## config.mk

```make
export PLATFORM = ihp-sg13g2
export DESIGN_NAME = dvb_s2x_dec_frame_mux
export DESIGN_NICKNAME = d
export VERILOG_FILES = /design/src/rtl/dvb_s2x_dec_frame_mux_pkg.sv /design/src/rtl/dvb_s2x_axis_skid.sv /design/src/rtl/dvb_s2x_dec_frame_mux.sv
export SDC_FILE = /design/constraint.sdc
export NUM_CORES = 1
export LEC_CHECK = 0
export BUFFER_PORTS_ARGS = -buffer_cell sg13g2_buf_2
export CAP_MARGIN = 25
export CORE_MARGIN = 24
export CORE_UTILIZATION = 55
export DETAILED_ROUTE_END_ITERATION = 7
export HOLD_SLACK_MARGIN = 0.15
export PLACE_DENSITY_LB_ADDON = 0.12
export SYNTH_ARGS = -nofsm -noshare
export SYNTH_HDL_FRONTEND = slang
export SYNTH_SLANG_ARGS = --single-unit
```

## constraint.sdc

```tcl
create_clock -name iclk -period 3.3 [get_ports iclk]
set_input_delay 0.165 -clock iclk [delete_from_list [all_inputs] [get_ports iclk]]
set_output_delay 0.165 -clock iclk [all_outputs]
set_load 0.01 [all_outputs]
```

## src/rtl/dvb_s2x_dec_frame_mux_pkg.sv

```systemverilog
// Shared definitions for the DVB-S2/S2X decoder frame multiplexer:
// FSM state encoding, channel-index width rule and the round-robin search.
package dvb_s2x_dec_frame_mux_pkg;

  // Largest channel count the round-robin search supports.
  localparam int cMAX_CHAN = 16;

  // Width of the channel tag carried on m_axis_tid.
  localparam int cTID_W = 8;

  // Frame FSM state encoding.
  typedef logic [1:0] state_t;
  localparam state_t ST_IDLE  = 2'd0;
  localparam state_t ST_PASS  = 2'd1;
  localparam state_t ST_DRAIN = 2'd2;

  // Channel index width: clog2 of the channel count, never below one bit.
  function automatic int chan_w(input int n);
    return (n < 2) ? 1 : $clog2(n);
  endfunction

  // First requesting channel searching upward from (last+1) mod n.
  // Returns last unchanged when nothing requests; callers gate on |req.
  function automatic logic [3:0] rr_next(input logic [15:0] req,
                                         input logic [3:0]  last,
                                         input int          n);
    logic       found;
    logic [4:0] idx;
    found   = 1'b0;
    rr_next = last;
    for (int i = 1; i <= cMAX_CHAN; i++) begin
      if (i <= n && !found) begin
        idx = 5'(last) + 5'(i);
        if (idx >= 5'(n)) idx = idx - 5'(n);
        if (req[idx[3:0]]) begin
          found   = 1'b1;
          rr_next = idx[3:0];
        end
      end
    end
  endfunction

endpackage

```

## src/rtl/dvb_s2x_axis_skid.sv

```systemverilog
// Two-entry AXI-stream skid buffer with registered outputs.
// Handshake: a word moves on a cycle where valid and ready are both high;
// the producer must only assert in_valid when full is low, and the buffer
// holds out_valid/out_data stable while out_ready is low.
module dvb_s2x_axis_skid #(
  parameter int pW = 8
) (
  input  logic          clk,
  input  logic          rst_n,
  input  logic          in_valid,
  input  logic [pW-1:0] in_data,
  output logic          full,
  output logic          empty,
  output logic          out_valid,
  output logic [pW-1:0] out_data,
  input  logic          out_ready
);

  logic [1:0]    cnt;
  logic [pW-1:0] skid_data;
  logic          pop;

  assign pop   = out_valid && out_ready;
  assign full  = (cnt == 2'd2);
  assign empty = (cnt == 2'd0);

  // Occupancy tracking: the output register is the head, skid_data the second entry.
  always_ff @(posedge clk or negedge rst_n) begin
    if (!rst_n) begin
      cnt       <= 2'd0;
      out_valid <= 1'b0;
      out_data  <= '0;
      skid_data <= '0;
    end else begin
      case (cnt)
        2'd0: begin
          if (in_valid) begin
            out_data  <= in_data;
            out_valid <= 1'b1;
            cnt       <= 2'd1;
          end
        end
        2'd1: begin
          if (in_valid && pop) begin
            out_data <= in_data;
          end else if (in_valid) begin
            skid_data <= in_data;
            cnt       <= 2'd2;
          end else if (pop) begin
            out_valid <= 1'b0;
            cnt       <= 2'd0;
          end
        end
        default: begin
          if (pop) begin
            out_data <= skid_data;
            cnt      <= 2'd1;
          end
        end
      endcase
    end
  end

endmodule

```

## src/rtl/dvb_s2x_dec_frame_mux.sv

```systemverilog
// Frame-level N-channel AXI-stream multiplexer feeding the decoder input.
// Round-robin grant at frame boundaries, lock until tlast, channel tag on
// tid, truncation of over-long frames with the remainder drained.
// Handshake: every s_axis/m_axis word transfers on a cycle where its valid
// and ready are both high; at most one s_axis_tready bit is ever high.
module dvb_s2x_dec_frame_mux
  import dvb_s2x_dec_frame_mux_pkg::*;
#(
  parameter int pN_CHAN  = 4,
  parameter int pDAT_W   = 32,
  parameter int pUSER_W  = 18,
  parameter int pDEST_W  = 4,
  parameter int pMAX_LEN = 4096
) (
  input  logic                        iclk,
  input  logic                        iresetn,
  input  logic [pN_CHAN-1:0]          s_axis_tvalid,
  input  logic [pN_CHAN*pDAT_W-1:0]   s_axis_tdata,
  input  logic [pN_CHAN-1:0]          s_axis_tlast,
  input  logic [pN_CHAN*pDEST_W-1:0]  s_axis_tdest,
  input  logic [pN_CHAN*pUSER_W-1:0]  s_axis_tuser,
  output logic [pN_CHAN-1:0]          s_axis_tready,
  input  logic                        m_axis_tready,
  output logic                        m_axis_tvalid,
  output logic [pDAT_W-1:0]           m_axis_tdata,
  output logic                        m_axis_tlast,
  output logic [cTID_W-1:0]           m_axis_tid,
  output logic [pDEST_W-1:0]          m_axis_tdest,
  output logic [pUSER_W-1:0]          m_axis_tuser,
  output logic                        obusy,
  output logic                        oframe_done,
  output logic [cTID_W-1:0]           oframe_chan,
  output logic                        oframe_trunc,
  output logic [1:0]                  dbg_state
);

  localparam int cCHAN_W = chan_w(pN_CHAN);
  localparam int cCNT_W  = $clog2(pMAX_LEN + 1);
  localparam int cPKT_W  = 1 + cTID_W + pDEST_W + pUSER_W + pDAT_W;

  state_t               state;
  logic [cCHAN_W-1:0]   grant;
  logic [cCHAN_W-1:0]   last_grant;
  logic [cCHAN_W-1:0]   rr_grant;
  logic [cCNT_W-1:0]    wcnt;

  logic                 sel_valid;
  logic                 sel_last;
  logic [pDAT_W-1:0]    sel_data;
  logic [pDEST_W-1:0]   sel_dest;
  logic [pUSER_W-1:0]   sel_user;

  logic                 buf_full;
  logic                 buf_empty;
  logic                 accept;
  logic                 push;
  logic                 at_limit;
  logic [cPKT_W-1:0]    push_data;
  logic [cPKT_W-1:0]    pop_data;

  // Mux the granted channel's stream fields onto the internal select bus.
  always_comb begin
    sel_valid = 1'b0;
    sel_last  = 1'b0;
    sel_data  = '0;
    sel_dest  = '0;
    sel_user  = '0;
    for (int k = 0; k < pN_CHAN; k++) begin
      if (grant == cCHAN_W'(k)) begin
        sel_valid = s_axis_tvalid[k];
        sel_last  = s_axis_tlast[k];
        sel_data  = s_axis_tdata[k*pDAT_W +: pDAT_W];
        sel_dest  = s_axis_tdest[k*pDEST_W +: pDEST_W];
        sel_user  = s_axis_tuser[k*pUSER_W +: pUSER_W];
      end
    end
  end

  // Only the granted channel sees ready: gated by buffer space in PASS, always open in DRAIN.
  always_comb begin
    s_axis_tready = '0;
    for (int k = 0; k < pN_CHAN; k++) begin
      if (grant == cCHAN_W'(k)) begin
        s_axis_tready[k] = ((state == ST_PASS) && !buf_full) || (state == ST_DRAIN);
      end
    end
  end

  assign accept    = |(s_axis_tvalid & s_axis_tready);
  assign at_limit  = (wcnt == cCNT_W'(pMAX_LEN - 1));
  assign push      = accept && (state == ST_PASS);
  assign push_data = {sel_last | at_limit, cTID_W'(grant), sel_dest, sel_user, sel_data};
  assign rr_grant  = cCHAN_W'(rr_next(16'(s_axis_tvalid), 4'(last_grant), pN_CHAN));

  // Frame FSM: arbitrate in IDLE, forward in PASS, discard the overflow tail in DRAIN.
  always_ff @(posedge iclk or negedge iresetn) begin
    if (!iresetn) begin
      state        <= ST_IDLE;
      grant        <= '0;
      last_grant   <= cCHAN_W'(pN_CHAN - 1);
      wcnt         <= '0;
      oframe_done  <= 1'b0;
      oframe_trunc <= 1'b0;
      oframe_chan  <= '0;
    end else begin
      oframe_done  <= 1'b0;
      oframe_trunc <= 1'b0;
      case (state)
        ST_IDLE: begin
          if (|s_axis_tvalid) begin
            grant <= rr_grant;
            state <= ST_PASS;
          end
        end
        ST_PASS: begin
          if (accept) begin
            if (sel_last) begin
              oframe_done <= 1'b1;
              oframe_chan <= cTID_W'(grant);
              last_grant  <= grant;
              wcnt        <= '0;
              state       <= ST_IDLE;
            end else if (at_limit) begin
              oframe_done  <= 1'b1;
              oframe_trunc <= 1'b1;
              oframe_chan  <= cTID_W'(grant);
              wcnt         <= wcnt + 1'b1;
              state        <= ST_DRAIN;
            end else begin
              wcnt <= wcnt + 1'b1;
            end
          end
        end
        ST_DRAIN: begin
          if (accept && sel_last) begin
            last_grant <= grant;
            wcnt       <= '0;
            state      <= ST_IDLE;
          end
        end
        default: state <= ST_IDLE;
      endcase
    end
  end

  dvb_s2x_axis_skid #(
    .pW (cPKT_W)
  ) u_skid (
    .clk       (iclk),
    .rst_n     (iresetn),
    .in_valid  (push),
    .in_data   (push_data),
    .full      (buf_full),
    .empty     (buf_empty),
    .out_valid (m_axis_tvalid),
    .out_data  (pop_data),
    .out_ready (m_axis_tready)
  );

  assign {m_axis_tlast, m_axis_tid, m_axis_tdest, m_axis_tuser, m_axis_tdata} = pop_data;
  assign obusy     = (state != ST_IDLE) || !buf_empty;
  assign dbg_state = state;

endmodule

```

== Word-level counts from Yosys, hierarchy flattened ==
Cells that the tools add are included.
Word-level totals
  input port bits: 227
  bits in registers: 152
  output and inout bits: 81
  word-level logic and storage cells: 163
Operators by class
  add/sub/neg operators: 9
  $lt $le $gt $ge: 8
  reduce and logical (&&, ||, !) cells: 28
  mux-type cells: 85
  equality and inequality tests: 19
  bitwise gates (word level): 3
Operator list (number)
  63-bit two-way mux: 3
  32-bit two-way mux: 4
  63-bit one-hot mux with 2 select lines: 1
  18-bit two-way mux: 4
  4-bit two-way mux: 11
  2-bit two-way mux: 20
  13-bit two-way mux: 3
  1-bit two-way mux: 28
  13-bit one-hot mux with 2 select lines: 1
  4-bit by 5-bit < comparator with 1-bit output, second input constant: 4
  1-bit binary-select mux with 4-bit select: 4
  8-bit two-way mux: 2
  13-bit by 1-bit adder with 13-bit output, second input constant: 1
  13-bit by 12-bit == test with 1-bit output, second input constant: 1
  3-bit AND reduction: 4
  4-bit AND reduction: 3
  3-bit by 3-bit subtractor with 4-bit output, second input constant: 3
  2-bit != test, second input constant: 5
  3-bit greater-or-equal comparator, second input constant: 3
  2-bit == test, second input constant: 4
  2-bit by 1-bit != test with 1-bit output, second input constant: 4
  2-bit one-hot mux with 2 select lines: 2
  2-bit nonzero test: 4
  4-bit OR reduction: 2
  other kinds (20): 31

== Logic depth before layout (Yosys ltp) ==
  depth in word-level cells: 21
  gate-level depth with buffers: 9
  depth with buffers taken out: 5

== Hierarchy ==
Synthesis repeated with hierarchy kept, for this count alone.
Unflattened totals
  cells, all modules: 602
  area, all modules: 15395.0 µm²
By module, submodules not included
  dvb_s2x_axis_skid: area each 10499.9 µm², cells each 360, seq. area each 6319.6 µm², times used 1
  dvb_s2x_dec_frame_mux: area each 4895.1 µm², cells each 242, seq. area each 1126.7 µm², times used 1

== Least setup slack after synthesis ==
Ideal clock, no wire load.
  kind: reg2reg
  start: reg state[0] (netlist: dbg_state[0])
  end: reg u_skid.skid_data[10]
  period minus slack after synthesis: 1.362 ns
  buffers on the path: 4
  required time: 3.178 ns
  stages on the path, launching flop included: 10
  library setup time: 0.122 ns
  arrival time: 1.240 ns
  setup slack: 1.938 ns
  cells stage by stage: dfrbpq_1 > buf_8 > nor2b_2 > nand3_1 > a21oi_2 > and3_1 > buf_8 > buf_16 > buf_16 > mux2_1
On the way
  cells in the longest elaborated chain, start to end: 10
  elaborated cells between the ends (all ways): 14
  those cells by class: 2 x eq/ne; 4 x mux; 2 x bitwise; 6 x reduce/logical
RTL lines
  from (decl): RTL line dvb_s2x_dec_frame_mux.sv:41  | state_t state;
  from (signal assigned): RTL line dvb_s2x_dec_frame_mux.sv:98  | state <= ST_IDLE;
  from (signal assigned): RTL line dvb_s2x_dec_frame_mux.sv:112  | state <= ST_PASS;
  from (signal assigned): RTL line dvb_s2x_dec_frame_mux.sv:122  | state <= ST_IDLE;
  2-bit by 1-bit == test with 1-bit output: RTL line dvb_s2x_dec_frame_mux.sv:84, dvb_s2x_dec_frame_mux.sv:91
  1-bit logical AND: RTL line dvb_s2x_dec_frame_mux.sv:84  | s_axis_tready[k] = ((state == ST_PASS) && !buf_full) || (state == ST_DRAIN);
  1-bit logical OR: RTL line dvb_s2x_dec_frame_mux.sv:84
  1-bit two-way mux: RTL line dvb_s2x_dec_frame_mux.sv:83  | if (grant == cCHAN_W'(k)) begin
  4-bit AND: RTL line dvb_s2x_dec_frame_mux.sv:89  | assign accept = |(s_axis_tvalid & s_axis_tready);
  4-bit OR reduction: RTL line dvb_s2x_dec_frame_mux.sv:89
  1-bit logical AND *: RTL line dvb_s2x_dec_frame_mux.sv:91  | assign push = accept && (state == ST_PASS);
  1-bit logical AND: RTL line dvb_s2x_axis_skid.sv:44  | if (in_valid && pop) begin
  1-bit NOT (no source line)
  3-bit AND reduction (no source line) *
  to (signal assigned): RTL line dvb_s2x_axis_skid.sv:47  | skid_data <= in_data;
  to (decl): RTL line dvb_s2x_axis_skid.sv:20  | logic [pW-1:0] skid_data;
Mark *: on every way between the ends. The rest lies on a longest branch, timed or not.
A chain may end at the register's enable or synchronous reset.

== Final worst setup path ==
  start: reg grant[1]
  end: reg u_skid.skid_data[40]
On the way
  cells in the longest elaborated chain, start to end: 8
  elaborated cells between the ends (all ways): 18
  those cells by class: 3 x eq/ne; 8 x mux; 2 x bitwise; 5 x reduce/logical
RTL lines
  from (decl): RTL line dvb_s2x_dec_frame_mux.sv:42  | logic [cCHAN_W-1:0] grant;
  from (signal assigned): RTL line dvb_s2x_dec_frame_mux.sv:111  | grant <= rr_grant;
  2-bit by 1-bit == test with 1-bit output (tied with other cells): RTL line dvb_s2x_dec_frame_mux.sv:69, dvb_s2x_dec_frame_mux.sv:83
  1-bit two-way mux: RTL line dvb_s2x_dec_frame_mux.sv:83
  4-bit AND: RTL line dvb_s2x_dec_frame_mux.sv:89
  4-bit OR reduction: RTL line dvb_s2x_dec_frame_mux.sv:89
  1-bit logical AND: RTL line dvb_s2x_dec_frame_mux.sv:91
  1-bit logical AND: RTL line dvb_s2x_axis_skid.sv:44
  1-bit NOT (no source line)
  3-bit AND reduction (no source line)
Parallel ways exist; a longest one is shown, timed or not.

==> impl_results.md <==
- Row count: 42
- WL Metal2: 19.02 mm
- Num CTS Buffers: between 40 and 50
- Synth Cell Area: roughly 14000 µm²
- Setup repair bufs after CTS: 0
- WL Metal4: approximately 900 µm
- Routed Antenna Nets: 0
- Crit path kind: reg2reg
- Internal Power: approximately 4.7 mW
- Final Cycle Share: 0.7072
- Reg clk slew, reported paths: 30 ps
- Clock Power Share: 0.338
- # nets final: 1200
- Worst R2R Start: grant[1]$_DFFE_PN0P_
- Die H: 209.8 µm
- Metal3 Usage GRT: 0.1623
- DRT Pass-1 Iters: 4
- Die area: 44000 µm²
- Initial cell density of the core: 0.5620
- Die Wd: 209.8 µm
- Switching pwr: 1.338 mW
- Core area: approximately 26000 µm²
- Setup_tns: 0 ps
- Inserted Diodes: 0
- Required time of the critical path: 3550 ps
- CP startpoint: grant[1]$_DFFE_PN0P_
- Post-DP HPWL: about 28 mm
- CTS sink cnt: 140
- Clock latency on the worst-skew pair: 360 ps
- Final worst path period need: 2334 ps
- Pwr Total: 6.086 mW
- Metal4 Usage GRT: 0.001777
- Root buf cell: buf_8
- Vias/cell: 6.353
- Resized cells post-CTS: 0
- GRT busiest layer: Metal2
- Final setup violation count: 0
- FMAX: approximately 430 MHz
- Yosys warns: 1
- Slew @ Worst Pin: 382.5 ps
- # DRC: 0
- DR WL Metal3: around 16 mm
- Synth unique cells: 32
- Vias in the first global route: 6735
- Fillers: roughly 1000
- Via count: 6245
- Crit-path max FO: 8
- Placed insts: approximately 900
- PD cells: 324.6 nW/µm²
- Sequential share of power: 0.407
- Hold_ws: between 150 and 200 ps
- I/O pin cnt: 308
- Initial antenna violation count: 0
- Final WL: 35.45 mm
- Leakage power: 591.1 nW
- Failing checks: fanout limit
- Final Hold Viols: 0
- Worst Setup End Kind: register
- Sw Ratio: 0.2199
- Pin count of the biggest net entering global routing: 17
- Number of DRC markers in iteration 0: 388
- Status: complete, but fails checks
- I/O Buffers: 295
- WP data arrival: 2580 ps
- Gr ovfl total: 0
- Pins over their fanout limit: 1
- Mean Syn Cell Area: 24.64 µm²
- Slew Viols, Final: 0
- CTS tree: built
- Max-Cap Viols: 0
- Startpoint types: register
- Hold_buf cts: 19
- H-tree Lvls: 5
- RePlAce Congestion: 0.6247
- First-pass GRT wire length: 52.02 mm
- Max IR drop VDD: 6.785 mV
- Clock Skews: 9.288 ps
- Tapcells inserted: 0
- GRT Metal2 Usage: 0.2624
- Post-Syn Instances: roughly 600
- Total GRT Usage: 0.1039
- Sequential fraction of the synthesis area: 0.4766
- Area Overhead vs Synth: 30.29%
- Hold path start: s_axis_tdata[43]
- Drt wl/cell: 36.07 µm
- HP Class: in2reg
- CTS Buffer Depth: 3
- Slew headroom: 0.8475
- RSZ-0062 raised after global routing: no
- Number of synthesized register bits: 140
- Non-filler instance count after layout: just under 1000
- Combinational Power Share: 0.255
- Share of cells above drive strength 1: 0.3540
-- final timing paths --
kind / endpoint / slack, ps / cells after the start
min reg2reg: u_skid.out_data[25]$_DFFE_PN0P_ / 310 / 1
min in group asynchronous: u_skid.out_data[1]$_DFFE_PN0P_ / 440 / 2
max in group asynchronous: u_skid.skid_data[54]$_DFFE_PN0P_ / 2100 / 5
max reg2reg: u_skid.skid_data[40]$_DFFE_PN0P_ / 970 / 8
max: u_skid.skid_data[40]$_DFFE_PN0P_ / 970 / 8
min: u_skid.skid_data[11]$_DFFE_PN0P_ / 170 / 3
-- through the flow --
step	area (µm²)	util	worst slack [ps]
floorplan	14470	-	1938
global placement	16850	0.6582	1310
detailed placement	16850	0.6582	1224
CTS	18730	0.7316	978.8
global route	18750	0.7322	861.1
finish	18750	0.7322	966.1
-- worst max-delay path, stage by stage (launching register included) --
cell and delay (ps):
dfrbpq_1 210, buf_1 190, buf_1 230, buf_1 350, buf_1 290, buf_1 250, mux4_1 190, dlygate4sd3_1 400
mux2_1 120
-- power by group through the flow --
stage,sequential [mW],combinational [mW],clock [mW]
finish,2.48,1.55,2.06
global placement,2.49,1.45,0
CTS,2.48,1.54,2.07
floorplan,2.46,1.19,0
detailed placement,2.49,1.48,0
global route,2.48,1.65,2.15
-- final cells by class --
cell class | count | area [µm²] | share of cell area
clock buffers | 49 | 1504 | 0.08023
clock inverters | 12 | 65.32 | 0.003484
inverters | 11 | 61.69 | 0.003290
multi-input cells | 372 | 6646 | 0.3545
flip-flops and latches | 140 | 6858 | 0.3658
tie cells | 12 | 87.09 | 0.004645
repair buffers | 387 | 3525 | 0.1880
-- logic make-up (layout without fill, tap and decap cells) --
logic type,after synthesis,after routing,share of synthesized area
muxes,233,233,0.3701
DFF,140,140,0.4766
and+or+nand+nor,93,93,0.05838
buffers and inverters,71,459,0.06103
AOI/OAI and AO/OA,46,46,0.03339
other,1,12,0.0005044
-- metal layers --
layer | share of wire | vias to the layer above
Metal3 | 0.44 | 158
Metal2 | 0.54 | 2965
Metal5 | 0 | -
Metal4 | 0.025 | 0
Metal1 | - | 3122
-- state kept, by name (all words and copies together), names as in the netlist --
signal,count
u_skid.skid_data,57
oframe_done,1
grant,2
u_skid.out_valid,1
dbg_state,2
oframe_chan,2
wcnt,13
u_skid.out_data,57
u_skid.cnt,2
last_grant,2
oframe_trunc,1
-- layout by cell type, fill, tap and decap left out, types with 4 or more instances in the layout --
master         count
nand3_1           18
buf_16            16
nor4_1             5
mux4_1            55
nand2b_1           4
tielo             12
buf_1             72
buf_2            295
o21ai_1           15
nor2_1             9
dlygate4sd3_1     20
nor3_1            10
inv_1             22
dfrbpq_1         140
buf_8             33
mux2_1           178
a21oi_1           11
and2_1             6
or3_1              4
a21o_1             9
a22oi_1            8
nand2_1           21
or2_1              6
-- synth_stat cells --
cell        n  area share
inv_1      10      0.0038
nor3_1     10      0.0063
a22oi_1     8      0.0060
a21oi_2     1      0.0010
a221oi_1    2      0.0020
inv_2       1     0.00050
a21o_1      9      0.0079
tielo       1     0.00050
mux2_1    178        0.22
buf_4       1      0.0010
buf_2       8      0.0050
buf_16      6       0.019
nor4_1      5      0.0038
a21oi_1    11      0.0069
nor2b_2     2      0.0018
mux4_1     55        0.15
nor2b_1     2      0.0013
nand2_1    21       0.011
or2_1       6      0.0038
and3_1      2      0.0018
and2_1      6      0.0038
dfrbpq_1  140        0.48
nand3_1    18       0.011
nand2b_1    4      0.0025
o21ai_1    15      0.0095
buf_1      37       0.019
or4_1       1      0.0010
buf_8       8       0.013
or3_1       4      0.0035
nor2_1      9      0.0045
nand4_1     2      0.0015
nand3b_1    1     0.00088
No activity file was read; power rests on OpenSTA's default activity.
